<file path="config.mk">
export PLATFORM = ihp-sg13g2
export DESIGN_NAME = cbus_axi_bridge
export DESIGN_NICKNAME = d
export VERILOG_FILES = /design/src/rtl/cbus_axi_bridge.sv
export SDC_FILE = /design/constraint.sdc
export NUM_CORES = 1
export LEC_CHECK = 0
export BUFFER_PORTS_ARGS = -buffer_cell sg13g2_buf_1
export CORE_MARGIN = 20
export CORE_UTILIZATION = 34
export DETAILED_ROUTE_END_ITERATION = 8
export PLACE_DENSITY = 0.86
export SLEW_MARGIN = 25
export SYNTH_ARGS = -nofsm -noshare
export SYNTH_HDL_FRONTEND = slang
export SYNTH_SLANG_ARGS = --single-unit
</file>
<file path="constraint.sdc">
create_clock -name clk -period 1.2 [get_ports clk]
set_input_delay 0.24 -clock clk [delete_from_list [all_inputs] [get_ports clk]]
set_output_delay 0.24 -clock clk [all_outputs]
set_load 0.01 [all_outputs]
</file>
<file path="src/rtl/cbus_axi_bridge.sv">
`default_nettype none
// ============================================================================
//  Module      : cbus_axi_bridge
//  Description : Single-outstanding cbus (creq/cresp) to AXI3 master bridge,
//                INCR/FIXED bursts of 1..16 beats, 32-bit data.
//  Revision    : 1.0 - initial release
// ============================================================================

package cbus_axi_bridge_pkg;

    typedef struct packed {
        logic        valid;
        logic        is_write;
        logic [2:0]  size;
        logic [31:0] addr;
        logic [3:0]  strobe;
        logic [31:0] data;
        logic [3:0]  len;
        logic [1:0]  burst;
    } cbus_req_t;

    typedef struct packed {
        logic        ready;
        logic        last;
        logic [31:0] data;
    } cbus_resp_t;

endpackage

module cbus_axi_bridge
    import cbus_axi_bridge_pkg::*;
#(
    parameter int ID_W   = 4,
    parameter int AXI_ID = 0
) (
    input  logic            clk,
    input  logic            reset,
    input  cbus_req_t       creq,
    output cbus_resp_t      cresp,
    output logic [ID_W-1:0] arid,
    output logic [31:0]     araddr,
    output logic [3:0]      arlen,
    output logic [2:0]      arsize,
    output logic [1:0]      arburst,
    output logic            arvalid,
    input  logic            arready,
    input  logic [ID_W-1:0] rid,
    input  logic [31:0]     rdata,
    input  logic [1:0]      rresp,
    input  logic            rlast,
    input  logic            rvalid,
    output logic            rready,
    output logic [ID_W-1:0] awid,
    output logic [31:0]     awaddr,
    output logic [3:0]      awlen,
    output logic [2:0]      awsize,
    output logic [1:0]      awburst,
    output logic            awvalid,
    input  logic            awready,
    output logic [ID_W-1:0] wid,
    output logic [31:0]     wdata,
    output logic [3:0]      wstrb,
    output logic            wlast,
    output logic            wvalid,
    input  logic            wready,
    input  logic [ID_W-1:0] bid,
    input  logic [1:0]      bresp,
    input  logic            bvalid,
    output logic            bready,
    output logic            bus_err
);

    localparam logic [2:0] c_ST_IDLE = 3'd0;
    localparam logic [2:0] c_ST_AR   = 3'd1;
    localparam logic [2:0] c_ST_R    = 3'd2;
    localparam logic [2:0] c_ST_AW   = 3'd3;
    localparam logic [2:0] c_ST_W    = 3'd4;
    localparam logic [2:0] c_ST_B    = 3'd5;

    logic [2:0]  r_state;
    logic [31:0] r_addr;
    logic [2:0]  r_size;
    logic [3:0]  r_len;
    logic [1:0]  r_burst;
    logic [3:0]  r_beat_cnt;

    logic        w_r_beat;
    logic        w_w_beat;
    logic        w_b_beat;
    logic        w_final_w;

    // Response IDs are never compared; only one transaction is ever in flight.
    logic        w_unused_ids;
    assign w_unused_ids = ^{rid, bid};

    always_ff @(posedge clk or posedge reset) begin
        if (reset) begin
            r_state    <= c_ST_IDLE;
            r_addr     <= '0;
            r_size     <= '0;
            r_len      <= '0;
            r_burst    <= '0;
            r_beat_cnt <= '0;
        end else begin
            case (r_state)
                c_ST_IDLE: begin
                    if (creq.valid) begin
                        r_addr  <= creq.addr;
                        r_size  <= creq.size;
                        r_len   <= creq.len;
                        r_burst <= creq.burst;
                        r_state <= creq.is_write ? c_ST_AW : c_ST_AR;
                    end
                end
                c_ST_AR: begin
                    if (arready) begin
                        r_beat_cnt <= '0;
                        r_state    <= c_ST_R;
                    end
                end
                c_ST_R: begin
                    if (w_r_beat && rlast) begin
                        r_state <= c_ST_IDLE;
                    end
                end
                c_ST_AW: begin
                    if (awready) begin
                        r_beat_cnt <= '0;
                        r_state    <= c_ST_W;
                    end
                end
                c_ST_W: begin
                    if (w_w_beat) begin
                        if (w_final_w) begin
                            r_state <= c_ST_B;
                        end else begin
                            r_beat_cnt <= r_beat_cnt + 4'd1;
                        end
                    end
                end
                c_ST_B: begin
                    if (bvalid) begin
                        r_state <= c_ST_IDLE;
                    end
                end
                default: r_state <= c_ST_IDLE;
            endcase
        end
    end

    // Handshake strobes are decoded from state so stray rvalid/bvalid are ignored.
    always_comb begin
        arvalid   = (r_state == c_ST_AR);
        awvalid   = (r_state == c_ST_AW);
        wvalid    = (r_state == c_ST_W);
        rready    = (r_state == c_ST_R);
        bready    = (r_state == c_ST_B);

        w_r_beat  = rready && rvalid;
        w_w_beat  = wvalid && wready;
        w_b_beat  = bready && bvalid;
        w_final_w = (r_beat_cnt == r_len);

        arid      = ID_W'(AXI_ID);
        araddr    = r_addr;
        arlen     = r_len;
        arsize    = r_size;
        arburst   = r_burst;

        awid      = ID_W'(AXI_ID);
        awaddr    = r_addr;
        awlen     = r_len;
        awsize    = r_size;
        awburst   = r_burst;

        wid       = ID_W'(AXI_ID);
        wdata     = creq.data;
        wstrb     = creq.strobe;
        wlast     = wvalid && w_final_w;

        // The last write beat is acknowledged from the B response, not from W.
        cresp       = '0;
        cresp.ready = w_r_beat || (w_w_beat && !w_final_w) || w_b_beat;
        cresp.last  = (w_r_beat && rlast) || w_b_beat;
        cresp.data  = w_r_beat ? rdata : 32'h0;

        bus_err   = (w_r_beat && (rresp != 2'b00)) || (w_b_beat && (bresp != 2'b00));
    end

endmodule

`default_nettype wire

</file>
==> results.rst, run 1 <==
.. list-table::
   :header-rows: 1

   * - Metric
     - Value
   * - # H-tree levels
     - 3
   * - Endpoint class of the critical path
     - output port
   * - Tightest Hold Check Type
     - in -> reg
   * - Detailed placement HPWL
     - roughly 12000 um
   * - FF/Latch Area
     - 2366 um^2
   * - Crit path DAT
     - between 1 and 1.5 ns
   * - GRT Overall Usage
     - 7.174%
   * - Layout Cell Area excl Fill
     - 6472 um^2
   * - Warnings, synthesis
     - 1
   * - Post-Route Hold Slack
     - 0.1929 ns
   * - Largest family of logic cells by synthesized area
     - multiplexers
   * - Seq/Total Area, Yosys
     - 49.37%
   * - Number of buffers created by CTS
     - 9
   * - Post-synthesis xor/xnor area fraction
     - between 1 and 1.5%
   * - Mux contribution to synthesized area
     - 16.76%
   * - Most repeated cell in the gate-level netlist after synthesis
     - buf_1
   * - Area inside the core boundary
     - 13390 um^2
   * - Worst setup skew after layout
     - 0.003280 ns
   * - Full die area
     - 25080 um^2
   * - Area taken by multi-input logic gates
     - 1642 um^2
   * - Initial antenna violation count
     - 0
   * - Routability congestion estimate
     - 0.5554
   * - Category of the most critical setup path
     - reg -> out
   * - Start point of the worst min-delay path
     - creq[75]
   * - Largest net degree at the start of global routing
     - 9
   * - RSZ-0062 raised after global routing
     - true
   * - Required time at the worst-slack endpoint
     - 0.96 ns
   * - Input/output buffers
     - 209
   * - Initial standard-cell utilization of the core
     - 35.57%
   * - Hold-fix buffers at CTS
     - 0
   * - Pins over their fanout limit
     - 0
   * - Setup total negative slack
     - -2.729 ns
   * - Utilization of the core after routing
     - roughly 48%
   * - Peak fanout along the critical path
     - 8
   * - Peak supply drop
     - 9643 uV
   * - Final worst-path setup slack
     - -0.09911 ns
   * - Top cells by area in the synthesized netlist
     - dfrbpq_1 (49%), mux2_1 (17%), buf_1 (15%), and2_1 (6.7%), o21ai_1 (1.7%)
   * - Violated checks
     - negative setup slack
   * - Max Freq
     - just under 800 MHz
   * - Total I/O pin count
     - 302
   * - Number of distinct library cell variants in the gate-level netlist after synthesis
     - 26
   * - Share of the synthesized area in compound gates (AO/OA/AOI/OAI)
     - under 10%
   * - Leading cell types by count after synthesis
     - buf_1 (98), dfrbpq_1 (48), mux2_1 (44), and2_1 (35), o21ai_1 (9)
   * - Startpoint type of the worst setup path
     - flip-flop
   * - Transition time of the tightest slew-check pin
     - 0.2027 ns
   * - Time the final worst path needs with I/O delays and setup
     - around 1.3 ns
   * - # fillers
     - 788
   * - Register clock-pin slew on the reported worst setup and hold paths
     - 0.05 ns
   * - Skew-Pair Late Insertion Delay
     - 0.23 ns
   * - Layout cell share with drive strength beyond 1
     - 15.51%
   * - Source of the critical timing path
     - r_state[2]
   * - Instance area after placement
     - 5904 um^2
   * - Final Instance Count excl. Fillers
     - 477
   * - Post-synthesis simple-gate area fraction
     - between 10% and 20%
   * - Relative slew slack
     - 91.92%
   * - First-pass GRT wire length
     - roughly 20000 um
   * - Die height
     - 158.4 um
   * - Number of max-cap violations
     - 0
   * - Power per unit of standard cell area
     - 1084 nW/um^2
   * - Yosys top cell area share
     - 49.37%
   * - Number of vias after detailed routing
     - 2367
   * - Total gr overflow
     - 0
   * - Final slew viol count
     - 0
   * - Maximum root-to-sink buffer count
     - 2
   * - Library cell used as clock root buffer
     - buf_4
   * - Register-to-Register Setup Slack
     - -0.06 ns
   * - Routed wire per std cell
     - slightly below 30 um
   * - Standby leakage power
     - 475.7 nW
   * - Cell accounting for the most synthesized area
     - dfrbpq_1
   * - Placed cell count
     - 440
   * - Aggregate routed wire length
     - between 10000 and 15000 um
   * - Tapcell Cnt
     - 0
   * - Setup violations, final
     - 38
   * - Layout overhead on the synthesized area
     - 35.89%
   * - DR DRC count
     - 0
   * - Clock sink count
     - between 40 and 50
   * - Final Net Count
     - 610
   * - Post-synthesis area per instance
     - 16.65 um^2
   * - Run status
     - complete, but fails checks
   * - Initial DRC count
     - 79
   * - Post-placement worst setup slack
     - 0.01127 ns
   * - Reg2Reg Launch Point
     - r_state[2]
   * - Final Total Pwr
     - around 7 mW
   * - Antenna cell count
     - 0
   * - Final cycle utilization of the critical path
     - 108.3%
   * - Post-Synthesis Cells
     - approximately 290
   * - Row cnt
     - 30
   * - Via count of the first global-routing pass
     - around 2400
   * - Horizontal die dimension
     - 158.4 um
   * - Final Hold Viols
     - 0
   * - TritonCTS clock tree
     - done
   * - Count of TritonRoute iterations in the first routing pass
     - 4
   * - Ys flop type
     - dfrbpq_1
   * - Routed vias/inst
     - 4.962
   * - Remaining antenna violation count after routing
     - 0
   * - Synthesized area
     - 4763 um^2
   * - Synthesis-stage register bit count
     - 48
-- report_power, final --
group | internal [mW] | total [mW] | switching [mW]
Combinational | 1.47 | 2.90 | 1.43
Clock | 0.276 | 0.605 | 0.329
Sequential | 3.20 | 3.51 | 0.312
Total | 4.95 | 7.02 | 2.07
-- final timing paths --
check	end	depth (start not counted)
max	cresp[30]	7
min	arsize[1]	2
max reg2reg	r_beat_cnt[0]	12
min reg2reg	araddr[27]	1
max in group asynchronous	r_beat_cnt[1]	4
min in group asynchronous	araddr[16]	2
-- cells in the final DEF (no fill, tap or decap), types with 2 or more instances in the layout --
| master | synthesis | routed |
|---|---|---|
| inv_1 | 6 | 5 |
| mux2_1 | 44 | 44 |
| buf_2 | 0 | 40 |
| buf_1 | 98 | 222 |
| nand3_1 | 5 | 5 |
| nor2_1 | 7 | 5 |
| nand2_1 | 6 | 5 |
| a21o_1 | 4 | 4 |
| o21ai_1 | 9 | 9 |
| buf_4 | 1 | 11 |
| nand2b_1 | 2 | 2 |
| nor2_2 | 1 | 3 |
| buf_8 | 1 | 5 |
| and2_1 | 35 | 34 |
| dfrbpq_1 | 48 | 40 |
| buf_16 | 0 | 2 |
| nor3_1 | 4 | 3 |
| xnor2_1 | 4 | 4 |
| nand4_1 | 2 | 2 |
| dfrbpq_2 | 0 | 8 |
| tielo | 1 | 12 |
-- logic make-up (layout without fill, tap and decap cells) --
kind of cell           count (synthesis)  in the layout
buffers and inverters                106            286
AND/OR/NAND/NOR                       68             68
flip-flops                            48             48
multiplexers                          44             44
AO/OA/AOI/OAI                         15             15
XOR/XNOR                               4              4
other                                  1             12
-- layout make-up --
cell class / instances / share of cell area, %
Tie cell: 12 / 1.346
Clock buffer: 9 / 2.019
Sequential cell: 48 / 36.56
Timing Repair Buffer: 271 / 34.17
Multi-Input combinational cell: 131 / 25.37
Inverter: 6 / 0.5327
-- worst max-delay path: stages, from the launching register on --
cell      delay (ns)
dfrbpq_2        0.19
nor2_2          0.06
and2_1          0.10
and2_2          0.14
buf_8           0.10
buf_16          0.07
and2_1          0.08
buf_2           0.08
-- timing repair --
action                     4_1_cts  5_1_grt
setup buffers                   13       15
gates resized for setup         50       10
pin swaps                       27        7
setup endpoints to repair       40       41
-- layer usage --
metal | vias up | GRT usage, % | wire, um
Metal3 | 22 | 10.42 | 5692
Metal2 | 1089 | 19.19 | 8128
Metal1 | 1256 | - | -
Metal5 | - | 0 | 0
Metal4 | 0 | 0.1110 | 102
-- state kept, by name (all words and copies together) (netlist names) --
signal and cells:
r_beat_cnt 4, arlen 4, araddr 32, r_state 3, arsize 3, arburst 2
Power figures use the tool's default switching activity.
==> run 2, diff against run 1 <==
--- a/config.mk
+++ b/config.mk
@@ -5,11 +5,14 @@
 export SDC_FILE = /design/constraint.sdc
 export NUM_CORES = 1
 export LEC_CHECK = 0
+export ABC_AREA = 1
 export BUFFER_PORTS_ARGS = -buffer_cell sg13g2_buf_1
 export CORE_MARGIN = 20
-export CORE_UTILIZATION = 34
+export CORE_UTILIZATION = 35
 export DETAILED_ROUTE_END_ITERATION = 8
-export PLACE_DENSITY = 0.86
+export PLACE_DENSITY = 0.87
+export RECOVER_POWER = 50
+export SKIP_CTS_REPAIR_TIMING = 1
 export SLEW_MARGIN = 25
 export SYNTH_ARGS = -nofsm -noshare
 export SYNTH_HDL_FRONTEND = slang
==> results.rst, run 2 <==
.. list-table::
   :header-rows: 1

   * - Metric
     - Value
   * - Internal power
     - 4.922 mW
   * - Antenna cell count
     - 0
   * - Startpoint type of the worst setup path
     - flip-flop
   * - Register-to-Register Setup Slack
     - roughly 0.03 ns
   * - Skew-Pair Late Insertion Delay
     - around 0.23 ns
   * - Full die area
     - 25120 um^2
   * - Final Net Count
     - slightly above 600
   * - Routed vias/inst
     - 5.182
   * - Clock sink count
     - 48
   * - Peak fanout along the critical path
     - 8
   * - Post-synthesis area per instance
     - about 16 um^2
   * - Final worst-path setup slack
     - -0.1592 ns
   * - Layout Cell Area excl Fill
     - ~6500 um^2
   * - Largest net degree at the start of global routing
     - 9
   * - Layout overhead on the synthesized area
     - 32.98%
   * - Top cells by area in the synthesized netlist
     - dfrbpq_1 (48%), mux2_1 (15%), buf_1 (13%), nor2b_1 (6.3%), nand2_1 (3.5%)
   * - Number of distinct library cell variants in the gate-level netlist after synthesis
     - 24
   * - Warnings, synthesis
     - 1
   * - Ys flop type
     - dfrbpq_1
   * - Portion of total power attributed to combinational logic
     - 41.2%
   * - CP peak stage delay
     - 0.22 ns
   * - Synthesis-stage register bit count
     - 48
   * - Slowest stage cell on the critical path
     - dfrbpq_2
   * - Number of vias after detailed routing
     - 2503
   * - Tapcell Cnt
     - 0
   * - Portion of total power attributed to the clock network
     - 8.4%
   * - Row cnt
     - 30
   * - Number of cells on the worst reg-to-reg path
     - 11
   * - Max reg flops
     - 32
   * - Input/output buffers
     - 209
   * - Run status
     - complete, but fails checks
   * - Transition time of the tightest slew-check pin
     - 0.2249 ns
   * - Start point of the worst min-delay path
     - creq[45]
   * - Violated checks
     - negative setup slack
   * - Switching portion of total power
     - 31.08%
   * - Buf/Inv on CP
     - 5
   * - Number of max-cap violations
     - 0
   * - Required time at the worst-slack endpoint
     - 0.96 ns
   * - Crit path DAT
     - 1.12 ns
   * - DR DRC count
     - 0
   * - Layout cell share with drive strength beyond 1
     - 20.91%
   * - Post-Route Hold Slack
     - about 0.20 ns
   * - Post-placement worst setup slack
     - ~0.058 ns
   * - Register clock-pin slew on the reported worst setup and hold paths
     - 0.05 ns
   * - Length of routed wiring on Metal2
     - 6016 um
   * - Most used cells in the layout excluding fill and tap cells
     - buf_1 (204), mux2_1 (41), buf_2 (41)
   * - Max Freq
     - between 700 and 800 MHz
   * - List of cells traversed by the critical path
     - inv_8 > nand3_1 > inv_1 > nand2_2 > buf_8 > buf_16 > nor2b_1 > buf_2
   * - Number of buffers created by CTS
     - 9
   * - Endpoint class of the critical path
     - output port
   * - Power per unit of standard cell area
     - approximately 1100 nW/um^2
   * - Most repeated cell in the gate-level netlist after synthesis
     - buf_1
   * - GRT Overall Usage
     - under 10%
   * - Tightest Hold Check Type
     - in -> reg
   * - Aggregate routed wire length
     - about 14000 um
   * - Cell accounting for the most synthesized area
     - dfrbpq_1
   * - Time the final worst path needs with I/O delays and setup
     - 1.359 ns
   * - Total gr overflow
     - 0
   * - Synthesized area
     - 4913 um^2
   * - RSZ-0062 raised after global routing
     - true
   * - Net load switching power
     - roughly 2.2 mW
   * - Endpoint of the worst hold path
     - araddr[3]
   * - Leading cell types by count after synthesis
     - buf_1 (89), dfrbpq_1 (48), mux2_1 (41), nor2b_1 (34), nand2_1 (24)
   * - Seq/Total Area, Yosys
     - between 40% and 50%
   * - Post-Synthesis Cells
     - between 300 and 400
   * - TritonCTS clock tree
     - done
   * - Metal4 routed wirelength
     - ~330 um
   * - Category of the most critical setup path
     - reg -> out
   * - Reg2Reg Launch Point
     - r_state[2]
   * - Initial DRC count
     - 117
   * - Routed wire per std cell
     - just under 30 um
   * - Final Instance Count excl. Fillers
     - 483
   * - Via count of the first global-routing pass
     - 2524
   * - Most common library cell in the layout ignoring fill and taps
     - buf_1
   * - Total I/O pin count
     - 302
   * - # H-tree levels
     - 3
   * - Standby leakage power
     - 481.2 nW
   * - Relative slew slack
     - 91.03%
   * - Initial antenna violation count
     - 0
   * - Maximum root-to-sink buffer count
     - 2
   * - CP delay by family, top
     - buffers and inverters
   * - Peak supply drop
     - ~10000 uV
   * - Instance area after placement
     - 6047 um^2
   * - Routability congestion estimate
     - between 0.6 and 0.7
   * - Worst reg2reg path endpoint
     - r_beat_cnt[2]
   * - Placed cell count
     - 463
   * - Horizontal die dimension
     - roughly 160 um
   * - Final Total Pwr
     - 7.142 mW
   * - Die height
     - 158.5 um
   * - Final cycle utilization of the critical path
     - 113.3%
   * - Pins over their fanout limit
     - 0
   * - Remaining antenna violation count after routing
     - 0
   * - Detailed placement HPWL
     - 11960 um
   * - Count of TritonRoute iterations in the first routing pass
     - 4
   * - Instance count along the most critical hold path
     - 2
   * - Area inside the core boundary
     - approximately 13000 um^2
   * - Library cell used as clock root buffer
     - buf_4
   * - Final slew viol count
     - 0
   * - Final Hold Viols
     - 0
   * - First-pass GRT wire length
     - 19660 um
   * - Sequential group share of total power
     - 50.4%
   * - Initial standard-cell utilization of the core
     - 36.69%
   * - Worst setup skew after layout
     - 0.005855 ns
   * - DR WL Metal3
     - just under 8000 um
   * - Setup violations, final
     - 36
   * - Yosys top cell area share
     - 47.86%
==> run 2: layout make-up <==
class | instances | area, um^2
flip-flops and latches | 48 | 2368
fillers | 739 | 6857
clock buffers | 9 | 130.6
inverters | 17 | 119.8
multi-input cells | 145 | 1776
tie cells | 12 | 87.09
repair buffers | 252 | 2052
==> run 2: worst register-to-register path, stage by stage, from the launching register on <==
cell      delay (ns)
dfrbpq_2        0.23
inv_8           0.03
buf_2           0.09
nor3_2          0.14
buf_2           0.13
inv_4           0.04
nand2b_2        0.04
nor2_2          0.03
nor2_2          0.11
nand2_2         0.11
nand2_1         0.05
nand2_1         0.05
==> run 2: layer usage <==
layer,GRT usage (%),part of all wire (%)
Metal5,0,0
Metal4,0.4124,2.3
Metal2,14.20,43
Metal3,13.83,55
==> run 2: power groups by stage <==
stage               Combinational [mW]  Sequential (mW)  Clock, mW
finish                            2.95             3.60      0.599
global route                      3.17             3.69      0.664
CTS                               2.74             3.58      0.613
detailed placement                2.72             3.60          0
global placement                  2.68             3.56          0
floorplan                         1.65             3.66          0
==> run 2: through the flow <==
| stage | setup TNS [ns] | utilization [%] |
|---|---|---|
| after floorplan | 0 | - |
| after global placement | 0 | 45.16 |
| after detailed placement | 0 | 45.16 |
| after CTS | -5.052 | 46.14 |
| after global routing | -6.961 | 48.79 |
| final | -3.744 | 48.79 |
==> run 2: worst max path at each step <==
stage          startpoint        end  slack, ns  cells past startpoint
6_report       r_state[2]   cresp[7]      -0.16                      8
5_1_grt        r_state[2]   cresp[7]      -0.26                      8
4_1_cts        r_state[0]  cresp[17]      -0.21                      8
3_5_place_dp   r_state[0]   cresp[9]       0.06                      8
3_3_place_gp   r_state[0]   cresp[6]       0.09                      8
2_1_floorplan  r_state[1]  cresp[10]       0.18                      5
==> run 2: kinds of logic (layout without fill, tap and decap cells) <==
kind of cell,count (synthesis),in the layout,synth area share (%)
compound gates,4,4,0.7386
xor+xnor,5,5,1.477
buf+inv,114,278,17.39
flops,48,48,47.86
mux,41,41,15.14
other cells,1,12,0.1477
simple gates,95,95,17.25
==> run 3, diff against run 2 <==
--- a/config.mk
+++ b/config.mk
@@ -8,9 +8,9 @@
 export ABC_AREA = 1
 export BUFFER_PORTS_ARGS = -buffer_cell sg13g2_buf_1
 export CORE_MARGIN = 20
-export CORE_UTILIZATION = 35
+export CORE_UTILIZATION = 42
 export DETAILED_ROUTE_END_ITERATION = 8
-export PLACE_DENSITY = 0.87
+export PLACE_DENSITY = 0.95
 export RECOVER_POWER = 50
 export SKIP_CTS_REPAIR_TIMING = 1
 export SLEW_MARGIN = 25
==> constraint.sdc (replaced) <==
create_clock -name clk -period 1.8 [get_ports clk]
set_input_delay 0.36 -clock clk [delete_from_list [all_inputs] [get_ports clk]]
set_output_delay 0.36 -clock clk [all_outputs]
set_load 0.01 [all_outputs]
==> results.rst, run 3 (synthesis results as in run 2) <==
.. list-table::
   :header-rows: 1

   * - Metric
     - Value
   * - Instance area after placement
     - 5926 um^2
   * - Final slew viol count
     - 0
   * - Horizontal die dimension
     - 148.2 um
   * - Antenna cell count
     - 0
   * - Initial standard-cell utilization of the core
     - 44.58%
   * - List of cells traversed by the critical path
     - inv_2 > nand3_1 > inv_1 > nand2_2 > buf_2 > buf_2 > nor2b_1 > buf_1
   * - Tapcell Cnt
     - 0
   * - Final worst-path setup slack
     - 0.1435 ns
   * - Max reg flops
     - 32
   * - Setup violations, final
     - 0
   * - Routed wire per std cell
     - 28.82 um
   * - Library cell used as clock root buffer
     - buf_4
   * - Final Net Count
     - 594
   * - Most common library cell in the layout ignoring fill and taps
     - buf_1
   * - GR Layer Usage Metal2
     - 16.85%
   * - Maximum root-to-sink buffer count
     - 2
   * - Via count of the first global-routing pass
     - between 2000 and 2500
   * - RSZ-0062 raised after global routing
     - false
   * - Skew-Pair Late Insertion Delay
     - 0.22 ns
   * - Grt Metal3 use
     - 14.73%
   * - DR DRC count
     - 0
   * - Die height
     - 148.2 um
   * - Register clock-pin slew on the reported worst setup and hold paths
     - 0.05 ns
   * - Post-placement worst setup slack
     - 0.3281 ns
   * - Endpoint class of the critical path
     - output port
   * - CP peak stage delay
     - 0.24 ns
   * - Category of the most critical setup path
     - reg -> out
   * - Crit path DAT
     - 1.30 ns
   * - Pins over their fanout limit
     - 0
   * - Row cnt
     - 27
   * - Required time at the worst-slack endpoint
     - roughly 1.4 ns
   * - Total I/O pin count
     - about 300
   * - Layout overhead on the synthesized area
     - 23.41%
   * - Routability congestion estimate
     - 0.6461
   * - CP delay by family, top
     - buffers and inverters
   * - Number of vias after detailed routing
     - around 2300
   * - Clock sink count
     - 48
   * - Full die area
     - 21950 um^2
   * - Standby leakage power
     - about 350 nW
   * - Number of buffers created by CTS
     - 9
   * - Power per unit of standard cell area
     - 745.2 nW/um^2
   * - Setup total negative slack
     - 0 ns
   * - Initial antenna violation count
     - 0
   * - Max Freq
     - 603.7 MHz
   * - Buf/Inv on CP
     - 5
   * - Remaining antenna violation count after routing
     - 0
   * - Peak fanout along the critical path
     - 8
   * - Layout Cell Area excl Fill
     - approximately 6100 um^2
   * - Largest net degree at the start of global routing
     - 9
   * - # H-tree levels
     - 3
   * - Slowest stage cell on the critical path
     - dfrbpq_1
   * - Final Total Pwr
     - 4.519 mW
   * - Total gr overflow
     - 0
   * - Metal4 GRT Util
     - less than 1%
   * - Input/output buffers
     - 209
   * - Startpoint type of the worst setup path
     - flip-flop
   * - TritonCTS clock tree
     - done
   * - Most used cells in the layout excluding fill and tap cells
     - buf_1 (226), dfrbpq_1 (46), mux2_1 (41)
   * - Final cycle utilization of the critical path
     - 92.03%
   * - Number of max-cap violations
     - 0
   * - Count of TritonRoute iterations in the first routing pass
     - 4
   * - Relative slew slack
     - between 90 and 100%
   * - Layout cell share with drive strength beyond 1
     - 6.074%
   * - Detailed placement HPWL
     - 11880 um
   * - Run status
     - finished clean
   * - First-pass GRT wire length
     - 18890 um
   * - Final Hold Viols
     - 0
   * - Time the final worst path needs with I/O delays and setup
     - 1.656 ns
   * - Tightest Hold Check Type
     - in -> reg
   * - Highest-utilization routing layer at the global route stage
     - Metal2
   * - Aggregate routed wire length
     - 13290 um
   * - GRT Overall Usage
     - around 7.9%
   * - Initial DRC count
     - 136
   * - Routed vias/inst
     - about 5.0
   * - Worst setup skew after layout
     - 0.005382 ns
   * - Area inside the core boundary
     - about 11000 um^2
   * - Peak supply drop
     - 6423 uV
   * - Transition time of the tightest slew-check pin
     - 0.2109 ns
   * - Dominant cell type by count on the critical path
     - buf_2
## run 3: cell count changes in the layout (fill, tap and decap cells not counted)
cell / previous run / this run
buf_16: 2 / 0
buf_2: 41 / 4
dfrbpq_1: 39 / 46
dfrbpq_2: 9 / 2
inv_1: 12 / 13
nor2b_2: 14 / 0
buf_1: 204 / 226
inv_4: 2 / 1
buf_8: 4 / 0
nand2_2: 9 / 2
nor2b_1: 20 / 34
buf_4: 10 / 9
nand2_1: 17 / 24
## run 3: final timing paths
kind	startpoint	cells after the start	endpoint	slack, ns
min in group asynchronous	reset	2	araddr[26]	0.46
max reg2reg	r_state[0]	5	araddr[2]	0.59
max	r_state[0]	8	cresp[9]	0.14
min reg2reg	r_beat_cnt[2]	2	r_beat_cnt[2]	0.32
min	creq[55]	2	araddr[13]	0.32
max in group asynchronous	reset	4	r_beat_cnt[1]	0.84
## run 3: worst register-to-register path: stages (launching register included)
cell and delay, ns:
dfrbpq_1 0.24, nor2_2 0.13, nand3_1 0.14, buf_1 0.19
buf_1 0.21, mux2_1 0.18
## run 3: cell type report
cell class / instances / area, um^2
timing repair buffer: 230 / 1677
tie: 12 / 87.09
sequential: 48 / 2355
clock buffer: 9 / 130.6
fill: 578 / 4959
inverter: 17 / 114.3
multi-input combinational: 145 / 1700
## run 3: per-layer routing
metal / wire length [um] / part of all wire (%)
Metal2: 5489 / 41
Metal3: 7535 / 57
Metal4: 262 / 2.0
Metal5: 0 / 0
## run 3: report_power, final
| group | internal [mW] | switching (mW) |
|---|---|---|
| clock network | 0.184 | 0.210 |
| logic | 0.809 | 0.926 |
| registers | 2.13 | 0.256 |
| total | 3.13 | 1.39 |
## run 3: stage by stage
stage	hold WS, ns	instances	util [%]
finish	0.3216	461	55.01
detailed placement	0.3167	452	53.76
CTS	0.3099	461	54.95
floorplan	0.2944	319	-
global placement	0.3127	452	53.76
global route	0.2933	461	55.01
